--- config.mk ---
export PLATFORM = asap7
export DESIGN_NAME = vertexinput_stream_ctrl_flat
export DESIGN_NICKNAME = d
export VERILOG_FILES = /design/src/rtl/vertexinput_reg_if.sv /design/src/rtl/vertexinput_stream_ctrl.sv /design/src/flat_wrapper.sv
export SDC_FILE = /design/constraint.sdc
export NUM_CORES = 1
export LEC_CHECK = 0
export CORE_ASPECT_RATIO = 1.75
export CORE_MARGIN = 2.5
export CORE_UTILIZATION = 69
export CORNER = BC
export CTS_BUF_LIST = BUFx16f_ASAP7_75t_R
export CTS_CLUSTER_DIAMETER = 8
export DETAILED_ROUTE_END_ITERATION = 8
export DONT_BUFFER_PORTS = 1
export GPL_TIMING_DRIVEN = 1
export PLACE_DENSITY = 0.95
export SLEW_MARGIN = 20
export SYNTH_ARGS = -nofsm -noshare
export SYNTH_HDL_FRONTEND = slang
export SYNTH_SLANG_ARGS = --single-unit
--- constraint.sdc ---
# times in ps, capacitances in fF
create_clock -name clk -period 700 [get_ports clk]
set_input_delay 70 -clock clk [delete_from_list [all_inputs] [get_ports clk]]
set_output_delay 70 -clock clk [all_outputs]
set_load 2 [all_outputs]
--- src/rtl/vertexinput_reg_if.sv ---
//==============================================================================
// Module  : vertexinput_reg_if
// Brief   : Config/status register pair shared between the AXI-lite memory
//           model and the vertexinput logic.
// Revision: 1.0 - initial release
//==============================================================================
`default_nettype none

interface vertexinput_reg_if #(
  parameter int DATA_W = 32
);
  logic [DATA_W-1:0] data_mem2logic;
  logic [DATA_W-1:0] data_logic2mem;

  modport logic_side (
    input  data_mem2logic,
    output data_logic2mem
  );

  modport mem_side (
    output data_mem2logic,
    input  data_logic2mem
  );
endinterface

`default_nettype wire

--- src/rtl/vertexinput_stream_ctrl.sv ---
//==============================================================================
// Module  : vertexinput_stream_ctrl
// Brief   : Decodes the vertexinput config word, streams vertex index/offset
//           pairs downstream and reports job status.
// Revision: 1.0 - initial release
//==============================================================================
`default_nettype none

module vertexinput_stream_ctrl #(
  parameter int DATA_W = 32,
  parameter int CNT_W  = 16
) (
  input  logic                  clk,
  input  logic                  rst,
  vertexinput_reg_if.logic_side regs,
  output logic                  vtx_valid,
  input  logic                  vtx_ready,
  output logic [CNT_W-1:0]      vtx_index,
  output logic [DATA_W-1:0]     vtx_offset,
  output logic                  vtx_last
);

  localparam logic [1:0] c_ST_IDLE = 2'd0;
  localparam logic [1:0] c_ST_RUN  = 2'd1;
  localparam logic [1:0] c_ST_DONE = 2'd2;

  logic [1:0]        r_state;
  logic [1:0]        w_state_nxt;
  logic              r_start_d;
  logic [CNT_W-1:0]  r_count;
  logic [7:0]        r_stride;
  logic [CNT_W-1:0]  r_index;
  logic [DATA_W-1:0] r_offset;
  logic [CNT_W-1:0]  r_emitted;
  logic              r_done;
  logic              r_aborted;
  logic              r_err;

  logic              w_start_edge;
  logic              w_abort;
  logic [7:0]        w_cfg_stride;
  logic [CNT_W-1:0]  w_cfg_count;
  logic              w_run;
  logic              w_fire;
  logic              w_last;
  logic              w_launch;
  logic [DATA_W-1:0] w_status;
  logic              w_unused_cfg;

  assign w_start_edge = regs.data_mem2logic[0] & ~r_start_d;
  assign w_abort      = regs.data_mem2logic[1];
  assign w_cfg_stride = regs.data_mem2logic[11:4];
  assign w_cfg_count  = regs.data_mem2logic[16 +: CNT_W];
  assign w_unused_cfg = ^regs.data_mem2logic;

  assign w_run    = (r_state == c_ST_RUN);
  assign w_fire   = w_run & vtx_ready;
  assign w_last   = w_run && (r_index == (r_count - CNT_W'(1)));
  // Abort wins over a coincident start edge, so no job launches.
  assign w_launch = (r_state == c_ST_IDLE) & w_start_edge & ~w_abort;

  // State register
  always_ff @(posedge clk or posedge rst) begin
    if (rst) begin
      r_state <= c_ST_IDLE;
    end else begin
      r_state <= w_state_nxt;
    end
  end

  // Next-state logic
  always_comb begin
    w_state_nxt = r_state;
    case (r_state)
      c_ST_IDLE: begin
        if (w_launch && (w_cfg_count != '0)) begin
          w_state_nxt = c_ST_RUN;
        end
      end
      c_ST_RUN: begin
        if (w_abort) begin
          w_state_nxt = c_ST_IDLE;
        end else if (w_fire && w_last) begin
          w_state_nxt = c_ST_DONE;
        end
      end
      c_ST_DONE: w_state_nxt = c_ST_IDLE;
      default:   w_state_nxt = c_ST_IDLE;
    endcase
  end

  // Job datapath: latched config, running index/offset and sticky flags
  always_ff @(posedge clk or posedge rst) begin
    if (rst) begin
      r_start_d <= 1'b0;
      r_count   <= '0;
      r_stride  <= '0;
      r_index   <= '0;
      r_offset  <= '0;
      r_emitted <= '0;
      r_done    <= 1'b0;
      r_aborted <= 1'b0;
      r_err     <= 1'b0;
    end else begin
      r_start_d <= regs.data_mem2logic[0];
      case (r_state)
        c_ST_IDLE: begin
          if (w_launch) begin
            r_done    <= 1'b0;
            r_aborted <= 1'b0;
            r_emitted <= '0;
            if (w_cfg_count == '0) begin
              r_err <= 1'b1;
            end else begin
              r_err    <= 1'b0;
              r_count  <= w_cfg_count;
              r_stride <= w_cfg_stride;
              r_index  <= '0;
              r_offset <= '0;
            end
          end
        end
        c_ST_RUN: begin
          // A handshake in the abort cycle still completes and is counted.
          if (w_fire) begin
            r_emitted <= r_emitted + CNT_W'(1);
            r_index   <= r_index + CNT_W'(1);
            r_offset  <= r_offset + DATA_W'(r_stride);
          end
          if (w_abort) begin
            r_aborted <= 1'b1;
          end else if (w_fire && w_last) begin
            r_done <= 1'b1;
          end
        end
        default: ;
      endcase
    end
  end

  // Outputs
  always_comb begin
    w_status                 = '0;
    w_status[0]              = w_run;
    w_status[1]              = r_done;
    w_status[2]              = r_aborted;
    w_status[3]              = r_err;
    w_status[16 +: CNT_W]    = r_emitted;
    regs.data_logic2mem      = w_status;
    vtx_valid                = w_run;
    vtx_index                = r_index;
    vtx_offset               = r_offset;
    vtx_last                 = w_last;
  end

endmodule

`default_nettype wire

--- src/flat_wrapper.sv ---
// flat-port wrapper written by rule: the top's interface ports become plain ports
module vertexinput_stream_ctrl_flat 
#(
  parameter int DATA_W = 32,
  parameter int CNT_W  = 16
)
  (clk, rst, vtx_valid, vtx_ready, vtx_index, vtx_offset, vtx_last, regs_data_mem2logic, regs_data_logic2mem);
  vertexinput_reg_if #(.DATA_W(DATA_W)) regs_i ();
  input  logic clk;
  input  logic rst;
  output logic vtx_valid;
  input  logic vtx_ready;
  output logic [CNT_W-1:0] vtx_index;
  output logic [DATA_W-1:0] vtx_offset;
  output logic vtx_last;
  input wire logic [$bits(regs_i.data_mem2logic)-1:0] regs_data_mem2logic;
  output wire logic [$bits(regs_i.data_logic2mem)-1:0] regs_data_logic2mem;
  assign regs_i.data_mem2logic = regs_data_mem2logic;
  assign regs_data_logic2mem = regs_i.data_logic2mem;
  vertexinput_stream_ctrl #(.DATA_W(DATA_W), .CNT_W(CNT_W)) u_core (.clk(clk), .rst(rst), .regs(regs_i), .vtx_valid(vtx_valid), .vtx_ready(vtx_ready), .vtx_index(vtx_index), .vtx_offset(vtx_offset), .vtx_last(vtx_last));
endmodule
==> results by group, run 1 <==
Status
  • Status: complete, no violations

Yosys
  • Seq cells post-synth: 94
  • Main flop type after synthesis: DFFASRHQNx1
  • Syn Inst Count: 602
  • Ys async rst share: 100%
  • Syn avg cell area: 0.139 sq um
  • Synth unique cells: 40
  • Ys Warns: 1
  • Seq/Total Area, Yosys: 42.7%
  • Area contributors post-synth: DFFASRHQNx1 43%, XNOR2x2 5.4%, OA21x2 4.8%
  • Mapped Area: 83.5 sq um
  • Leading area contributor after synthesis: DFFASRHQNx1
  • Share of the synthesized area in the top cell type: 42.7%

Placement
  • DP Worst Slack: 340 ps
  • DP HPWL: 1360 um
  • PortBufs: 0
  • Final RePlAce weighted congestion: 0.585

GRT
  • Vias in the first global route: 5213
  • First-pass GRT wire length: 2700 um
  • Gr ovfl total: 0
  • Largest net degree at the start of global routing: 67
  • Tot GR Track Use: 7.93%

STA
  • Actual slew at the worst max-slew pin: 243 ps
  • Final hold vios: 0
  • Setup_tns: 0 ps
  • Final worst setup slack: 353 ps
  • Minimum clock period: 347 ps
  • Max Transition Viols Final: 0
  • Final setup skew: 4.72 ps
  • Final setup fails: 0
  • Fmax: 2890 MHz
  • Period utilization: 49.5%
  • Rel. slew slack: 23.9%
  • RSZ-0062 raised after global routing: no

Critical path
  • Critical Path AT: 368 ps
  • Worst setup SP type: register
  • Worst setup EP type: register
  • Worst EP required: 722 ps
  • Critical-path top delay cell: OR4x1
  • CP cell instances: INVx2 > OR4x1 > AO32x1 > OR4x1 > OR5x1 > OR3x1 > AOI21x1
  • Kind of critical path: register to register
  • Max FO, Critical Path: 23
  • Crit path top cell by count: OR4x1
  • Slowest stage delay, CP: 66 ps

Final layout
  • Commonest cells after routing, fill and taps aside: 94 x DFFASRHQNx1, 94 x TIEHIx1, 78 x INVx1
  • Share of post-route cells with drive strength above 1: 24.6%
  • ANT cells: 0
  • Nets@finish: 703
  • Area grow syn2layout: 8.69%

Power
  • Leak pwr: 0.0439 uW
  • Power per cell area: 7400 mW/mm^2
  • Maximum vdd drop: 0.00316 V

Clock network
  • Worst-skew pair later-pin latency: 39 ps
  • CTS tree: built
  • CTS Sinks: 94
  • Clock slew at reported path FFs: 9 ps
  • Hold buffers post-CTS: 0
  • Cts bufs inserted: 9
  • Resize count post-CTS: 0
  • H-tree levels: 3
  • Clock Tree Root: BUFx16f
  • Clk buf depth: 2
  • Post-CTS setup buffer count: 0

Floorplan
  • Core Rows: 53
  • Die width: 13.3 um
  • Top Ports: 117
  • Die H: 19.6 um
  • Die area: 260 sq um
  • Initial core utilization: 70.7%
  • CORE AREA: 118 sq um

Detailed routing
  • Routed WL: 1750 um
  • M3 WL: 942 um
  • DR vias: 5647
  • Drt drc: 0
  • Final antenna-violating net count: 0
  • Drt first pass iters: 4
  • DR WL M4: 250 um
  • DR vias/cell: 7.26
  • Routed len/inst: 2.25 um
  • WL M2: 494 um
  • 1st-iter DRT viols: 226

Hold path
  • Worst min-delay path class: input port to register

Flow run
  • # Max-Cap Violations: 0
-- critical path, delay by kind of cell (launching register included) --
kind	cells	cell delay, ps
AO/OA/AOI/OAI	2	72
buffers and inverters	1	10
flip-flops	1	50
AND/OR/NAND/NOR	4	193
-- layout make-up --
type                    count  area (sq um)
tie cells                 106          4.64
flip-flops and latches     94          35.6
inverters                  81          3.59
repair buffers              2         0.175
fillers                   564          27.4
clock inverters             7         0.525
well taps                 106          3.09
multi-input cells         373          40.3
clock buffers               9          2.89
-- kinds of logic (layout without fill, tap and decap cells) --
logic type / count (synthesis) / in the layout / share of synthesized area, %
simple gates: 198 / 198 / 22.3
fa+ha+maj: 7 / 7 / 1.19
other cells: 2 / 106 / 0.105
compound gates: 132 / 132 / 17.7
xor+xnor: 36 / 36 / 6.91
flops: 94 / 94 / 42.7
buf+inv: 133 / 99 / 9.06
-- where the power goes --
group / switching [uW] / internal (uW) / leakage, uW / total [uW]
registers: 51.8 / 187 / 0.0102 / 239
logic: 110 / 117 / 0.0304 / 227
clock network: 84.6 / 121 / 0.00329 / 206
-- cells in the mapped netlist, drive strengths merged, types with 16 or more instances --
| library cell | number |
|---|---|
| BUF | 52 |
| AND2 | 23 |
| XNOR2 | 28 |
| OAI21 | 34 |
| OA211 | 16 |
| AND3 | 34 |
| AO21 | 24 |
| INV | 81 |
| DFFASRHQN | 94 |
| NAND2 | 38 |
| OR4 | 27 |
| OR3 | 28 |
| OR2 | 16 |
| OA21 | 39 |
-- state kept, by name, indices dropped and copies added (netlist names) --
signal	count
u_core.r_stride	8
u_core.r_start_d	1
u_core.r_err	1
u_core.r_aborted	1
u_core.r_emitted	16
u_core.r_count	16
u_core.vtx_offset	32
u_core.r_state	2
u_core.vtx_index	16
u_core.r_done	1
-- stage by stage --
step	cell area (sq um)	cells	power, uW	utilization [%]	hold WS (ps)
final	90.8	778	672	76.8	21.4
after detailed placement	87.4	762	467	73.9	44.2
after floorplan	88.1	706	458	-	40.1
after CTS	90.8	778	672	76.8	19.9
after global routing	90.8	778	690	76.8	18.4
after global placement	87.4	762	460	73.9	42.3
-- final timing paths --
kind,startpoint,endpoint,slack (ps),cells past startpoint
setup / recovery,u_core.r_state[0],u_core.vtx_index[14],353,7
hold / removal,regs_data_mem2logic[0],u_core.r_start_d,21,0
setup reg to reg,u_core.r_state[0],u_core.vtx_index[14],353,7
hold reg to reg,u_core.vtx_offset[22],u_core.vtx_offset[22],45,1
max in group asynchronous,rst,u_core.r_stride[5],535,2
min in group asynchronous,rst,u_core.r_aborted,43,1
-- metal layers --
metal | global-route usage (%) | vias to the layer above | part of all wire (%)
M7 | 0 | - | 0
M6 | 0 | 0 | 0
M5 | 2.00 | 0 | 3.6
M4 | 4.18 | 73 | 14
M3 | 17.9 | 473 | 54
M2 | 14.2 | 3077 | 28
M1 | - | 2024 | -
No activity file was read; power rests on OpenSTA's default activity.
==> inputs of run 2 (changes only) <==
--- a/config.mk
+++ b/config.mk
@@ -7,14 +7,14 @@
 export LEC_CHECK = 0
 export CORE_ASPECT_RATIO = 1.75
 export CORE_MARGIN = 2.5
-export CORE_UTILIZATION = 69
+export CORE_UTILIZATION = 58
 export CORNER = BC
 export CTS_BUF_LIST = BUFx16f_ASAP7_75t_R
 export CTS_CLUSTER_DIAMETER = 8
 export DETAILED_ROUTE_END_ITERATION = 8
 export DONT_BUFFER_PORTS = 1
 export GPL_TIMING_DRIVEN = 1
-export PLACE_DENSITY = 0.95
+export PLACE_DENSITY = 0.9
 export SLEW_MARGIN = 20
 export SYNTH_ARGS = -nofsm -noshare
 export SYNTH_HDL_FRONTEND = slang
==> constraint.sdc (replaced) <==
# times in ps, capacitances in fF
create_clock -name clk -period 280 [get_ports clk]
set_input_delay 28 -clock clk [delete_from_list [all_inputs] [get_ports clk]]
set_output_delay 28 -clock clk [all_outputs]
set_load 2 [all_outputs]
==> results by group, run 2 (synthesis results as in run 1) <==
Critical path
  • Critical Path AT: 247 ps
  • Slowest stage delay, CP: 45 ps
  • Worst setup EP type: output pin
  • Buf/Inv on CP: 0
  • Critical-path top delay cell: DFFASRHQNx1
  • Kind of critical path: register to output pin
  • Max FO, Critical Path: 4
  • CP cell instances: AND5x2 > AND4x1 > XNOR2x2 > AND5x1 > AND4x1 > OA21x2
  • R2R Setup Slk: 6 ps
  • Worst EP required: 252 ps
  • Worst setup SP type: register
  • Top delay family on crit path: simple AND/OR/NAND/NOR gates
  • Crit path top cell by count: AND4x1

Final layout
  • Area grow syn2layout: 14.8%
  • Count of non-filler cells in the finished layout: 845
  • ANT cells: 0
  • Commonest cells after routing, fill and taps aside: 94 x DFFASRHQNx1, 94 x TIEHIx1, 78 x INVx1
  • Share of post-route cells with drive strength above 1: 30.6%
  • Largest register FFs: 32
  • Nets@finish: 760

Clock network
  • CTS tree: built
  • Worst-skew pair later-pin latency: 39 ps
  • Clock slew at reported path FFs: 12 ps
  • H-tree levels: 3
  • Clk buf depth: 2
  • Clock Tree Root: BUFx16f
  • Cts bufs inserted: 9
  • CTS Sinks: 94

Floorplan
  • Die area: 294 sq um
  • Initial core utilization: 59.2%
  • Die width: 14.1 um
  • Top Ports: 117
  • Core Rows: 58
  • Die H: 20.9 um
  • CORE AREA: 141 sq um

STA
  • Setup_tns: 0 ps
  • Actual slew at the worst max-slew pin: 102 ps
  • Max Transition Viols Final: 0
  • Final setup skew: 4.52 ps
  • Fmax: 3640 MHz
  • Final setup fails: 0
  • Minimum clock period: 275 ps
  • RSZ-0062 raised after global routing: no
  • Rel. slew slack: 68.2%
  • Period utilization: 98.1%
  • Final hold vios: 0

Detailed routing
  • WL M2: 541 um
  • Routed len/inst: 2.16 um
  • Drt first pass iters: 3
  • 1st-iter DRT viols: 144
  • DR WL M4: 223 um
  • DR vias/cell: 6.75
  • M3 WL: 988 um
  • DR vias: 5707
  • Drt drc: 0
  • Final antenna-violating net count: 0
  • Routed WL: 1820 um

GRT
  • Tot GR Track Use: 7.27%
  • First-pass GRT wire length: 2780 um
  • Vias in the first global route: 5440
  • Gr ovfl total: 0
  • Largest net degree at the start of global routing: 65

Placement
  • Post-Place Cells: 792
  • DP HPWL: 1400 um
  • PortBufs: 0
  • Final RePlAce weighted congestion: 0.557

Power
  • Power per cell area: 18000 mW/mm^2
  • Maximum vdd drop: 0.00570 V
  • Leak pwr: 0.0482 uW

Flow run
  • # Max-Cap Violations: 0

Status
  • Status: complete, no violations

Hold path
  • Worst min-delay path class: input port to register
[run 2: changes by cell type in the layout (fill, tap and decap cells not counted), sizes merged]
| cell | change |
|---|---|
| BUF | +57 |
[run 2: worst register-to-register path: cells and delay by family (launching register included)]
kind	cells	stage delay [ps]
fa+ha+maj	4	87
flops	1	45
simple gates	3	84
compound gates	2	42
[run 2: worst paths after layout]
check | startpoint | end | cells after the start
setup / recovery | u_core.r_count[4] | vtx_last | 6
hold / removal | regs_data_mem2logic[10] | u_core.r_stride[6] | 2
setup reg to reg | u_core.r_stride[0] | u_core.vtx_offset[22] | 9
hold reg to reg | u_core.vtx_offset[22] | u_core.vtx_offset[22] | 1
max in group asynchronous | rst | u_core.r_count[11] | 3
min in group asynchronous | rst | u_core.r_emitted[14] | 2
[run 2: layout make-up]
cell class,count,area [sq um]
inverter,81,3.60
timing repair buffer,59,4.91
clock buffer,9,2.89
tie,106,4.64
sequential,94,35.6
tap,116,3.38
clock inverter,7,0.510
fill,617,45.3
multi-input combinational,373,40.3
[run 2: metal layers]
metal	vias up	track usage, %	share of wire (%)
M7	-	0	0
M2	3114	13.1	30
M6	0	0	0
M3	393	16.7	54
M4	62	3.21	12
M5	0	2.06	3.7
M1	2138	-	-
[run 2: what timing repair did]
action,in CTS,in global routing
setup buffers,5,3
endpoints found under the hold margin,56,0
hold buffers,29,0
gates resized for setup,1,1
pin swaps,1,3
endpoints found under the setup margin,2,9
[run 2: metrics by stage]
stage | util (%) | total power (uW) | hold slack, ps | worst slack [ps] | instance area, sq um
2_1_floorplan | - | 1150 | 18.0 | 0.00130 | 88.3
3_3_place_gp | 63.5 | 1190 | 18.5 | 6.63 | 89.6
3_5_place_dp | 63.5 | 1200 | 18.5 | 3.55 | 89.6
4_1_cts | 67.7 | 1730 | 1.04 | 0.270 | 95.6
5_1_grt | 67.9 | 1780 | 1.42 | 0.210 | 95.9
6_report | 67.9 | 1730 | 2.68 | 5.39 | 95.9
[run 2: power breakdown]
part,switching (uW),leakage (uW),internal [uW],total (uW)
clock,209,0.00328,304,512
sequential,102,0.0102,468,570
combinational,312,0.0347,332,644
==> inputs of run 3 (changes only) <==
--- a/config.mk
+++ b/config.mk
@@ -5,9 +5,11 @@
 export SDC_FILE = /design/constraint.sdc
 export NUM_CORES = 1
 export LEC_CHECK = 0
+export CELL_PAD_IN_SITES_DETAIL_PLACEMENT = 1
+export CELL_PAD_IN_SITES_GLOBAL_PLACEMENT = 2
 export CORE_ASPECT_RATIO = 1.75
 export CORE_MARGIN = 2.5
-export CORE_UTILIZATION = 58
+export CORE_UTILIZATION = 38
 export CORNER = BC
 export CTS_BUF_LIST = BUFx16f_ASAP7_75t_R
 export CTS_CLUSTER_DIAMETER = 8
==> results by group, run 3 (synthesis results as in run 1) <==
GRT
  • Vias in the first global route: 5704
  • Largest net degree at the start of global routing: 48
  • Tot GR Track Use: 6.22%
  • Gr ovfl total: 0
  • First-pass GRT wire length: 3180 um

Critical path
  • Worst EP required: 252 ps
  • Kind of critical path: register to output pin
  • Worst setup SP type: register
  • Buf/Inv on CP: 1
  • Reg2Reg Capture Point: u_core.vtx_offset[11]
  • CP cell instances: AND5x2 > BUFx3 > AND4x1 > XNOR2x2 > OA211x2 > AND4x1 > OA21x2
  • Critical Path AT: 250 ps
  • R2R Setup Slk: 5 ps
  • Reg2reg path depth: 10
  • Top delay family on crit path: simple AND/OR/NAND/NOR gates
  • Worst reg2reg path startpoint: u_core.vtx_offset[1]
  • Worst setup EP type: output pin
  • Crit path top cell by count: AND4x1
  • Critical-path top delay cell: DFFASRHQNx1
  • Slowest stage delay, CP: 46 ps
  • Max FO, Critical Path: 4

Floorplan
  • Die H: 24.6 um
  • Die area: 399 sq um
  • Core Rows: 71
  • CORE AREA: 213 sq um
  • Top Ports: 117
  • Die width: 16.2 um
  • Initial core utilization: 39.2%

STA
  • Rel. slew slack: 67.1%
  • Final hold vios: 0
  • Final setup fails: 0
  • Final setup skew: 4.81 ps
  • Minimum clock period: 277 ps
  • Max Transition Viols Final: 0
  • Period utilization: 99.1%
  • Fmax: 3600 MHz
  • RSZ-0062 raised after global routing: yes
  • Actual slew at the worst max-slew pin: 105 ps

Hold path
  • Hold endpoint: u_core.r_count[7]
  • Worst min-delay path class: input port to register
  • Hold wc startpoint: regs_data_mem2logic[23]
  • Hold-critical path depth: 2

Clock network
  • H-tree levels: 3
  • Clk buf depth: 2
  • CTS tree: built
  • Clock slew at reported path FFs: 13 ps
  • Clock Tree Root: BUFx16f
  • Cts bufs inserted: 9
  • Worst-skew pair later-pin latency: 40 ps
  • CTS Sinks: 94

Detailed routing
  • Routed len/inst: 2.35 um
  • DR vias: 5782
  • Final antenna-violating net count: 0
  • Drt drc: 0
  • 1st-iter DRT viols: 209
  • Routed WL: 2100 um
  • Drt first pass iters: 4
  • DR vias/cell: 6.47

Power
  • Pwr Total: 1750 uW
  • Power per cell area: 17800 mW/mm^2
  • Leak pwr: 0.0494 uW
  • Maximum vdd drop: 0.00691 V

Final layout
  • Fillers: 1351
  • Nets@finish: 782
  • Area grow syn2layout: 17.8%
  • Largest register FFs: 32
  • Count of non-filler cells in the finished layout: 893
  • ANT cells: 0
  • Share of post-route cells with drive strength above 1: 32.9%
  • Commonest cells after routing, fill and taps aside: 94 x DFFASRHQNx1, 94 x TIEHIx1, 77 x INVx1

Placement
  • PortBufs: 0
  • Post-Place Cells: 827
  • Final RePlAce weighted congestion: 0.530
  • DP HPWL: 1600 um

Flow run
  • # Max-Cap Violations: 0

Status
  • Status: complete, no violations
-- run 3: stage by stage --
step / instance area (sq um) / TNS [ps] / hold WS [ps] / setup WS [ps] / util [%]
floorplan: 88.3 / 0 / 18.0 / 0.00130 / -
global placement: 91.2 / 0 / 18.6 / 5.85 / 42.8
detailed placement: 91.2 / 0 / 18.5 / 3.07 / 42.8
CTS: 97.1 / 0 / 0.0231 / 0.189 / 45.5
global route: 98.4 / -9.29 / 0.692 / -5.10 / 46.1
finish: 98.4 / 0 / 2.70 / 2.50 / 46.1
-- run 3: per-layer routing --
metal  wire length, um  global-route usage (%)
M7                   0                       0
M6                   0                       0
M5                  53                    1.67
M4                 249                    3.42
M3                1130                    13.7
M2                 668                    11.3
-- run 3: worst max path at each step --
stage	startpoint	end	slack (ps)	cells after the start
final	u_core.r_count[2]	vtx_last	3	7
after CTS	u_core.vtx_offset[1]	u_core.vtx_offset[11]	0.2	10
after global routing	u_core.vtx_offset[1]	u_core.vtx_offset[11]	-5	10
after floorplan	u_core.vtx_offset[1]	u_core.vtx_offset[22]	0.001	11
after global placement	u_core.r_stride[1]	u_core.vtx_offset[11]	6	10
after detailed placement	u_core.r_stride[1]	u_core.vtx_offset[11]	3	10
-- run 3: layout make-up --
cell class,count,area (sq um),area share (%)
tie cells,106,4.64,4.71
flip-flops and latches,94,35.6,36.2
inverters,81,3.60,3.66
clock inverters,7,0.423,0.430
well taps,142,4.14,4.21
repair buffers,81,6.72,6.83
clock buffers,9,2.89,2.93
multi-input cells,373,40.3,41.0
-- run 3: timing repair --
| action | 4_1_cts | 5_1_grt |
|---|---|---|
| gates resized for setup | 0 | 3 |
| cloned | 0 | 0 |
| setup endpoints to repair | 2 | 12 |
| setup buffers | 3 | 2 |
| pin swaps | 3 | 7 |
| hold buffers | 31 | 14 |
| hold endpoints to repair | 41 | 14 |
-- run 3: where the power goes --
group	leakage, uW	switching [uW]	internal, uW
Sequential	0.0102	91.3	468
Clock	0.00318	208	300
Combinational	0.0360	330	354
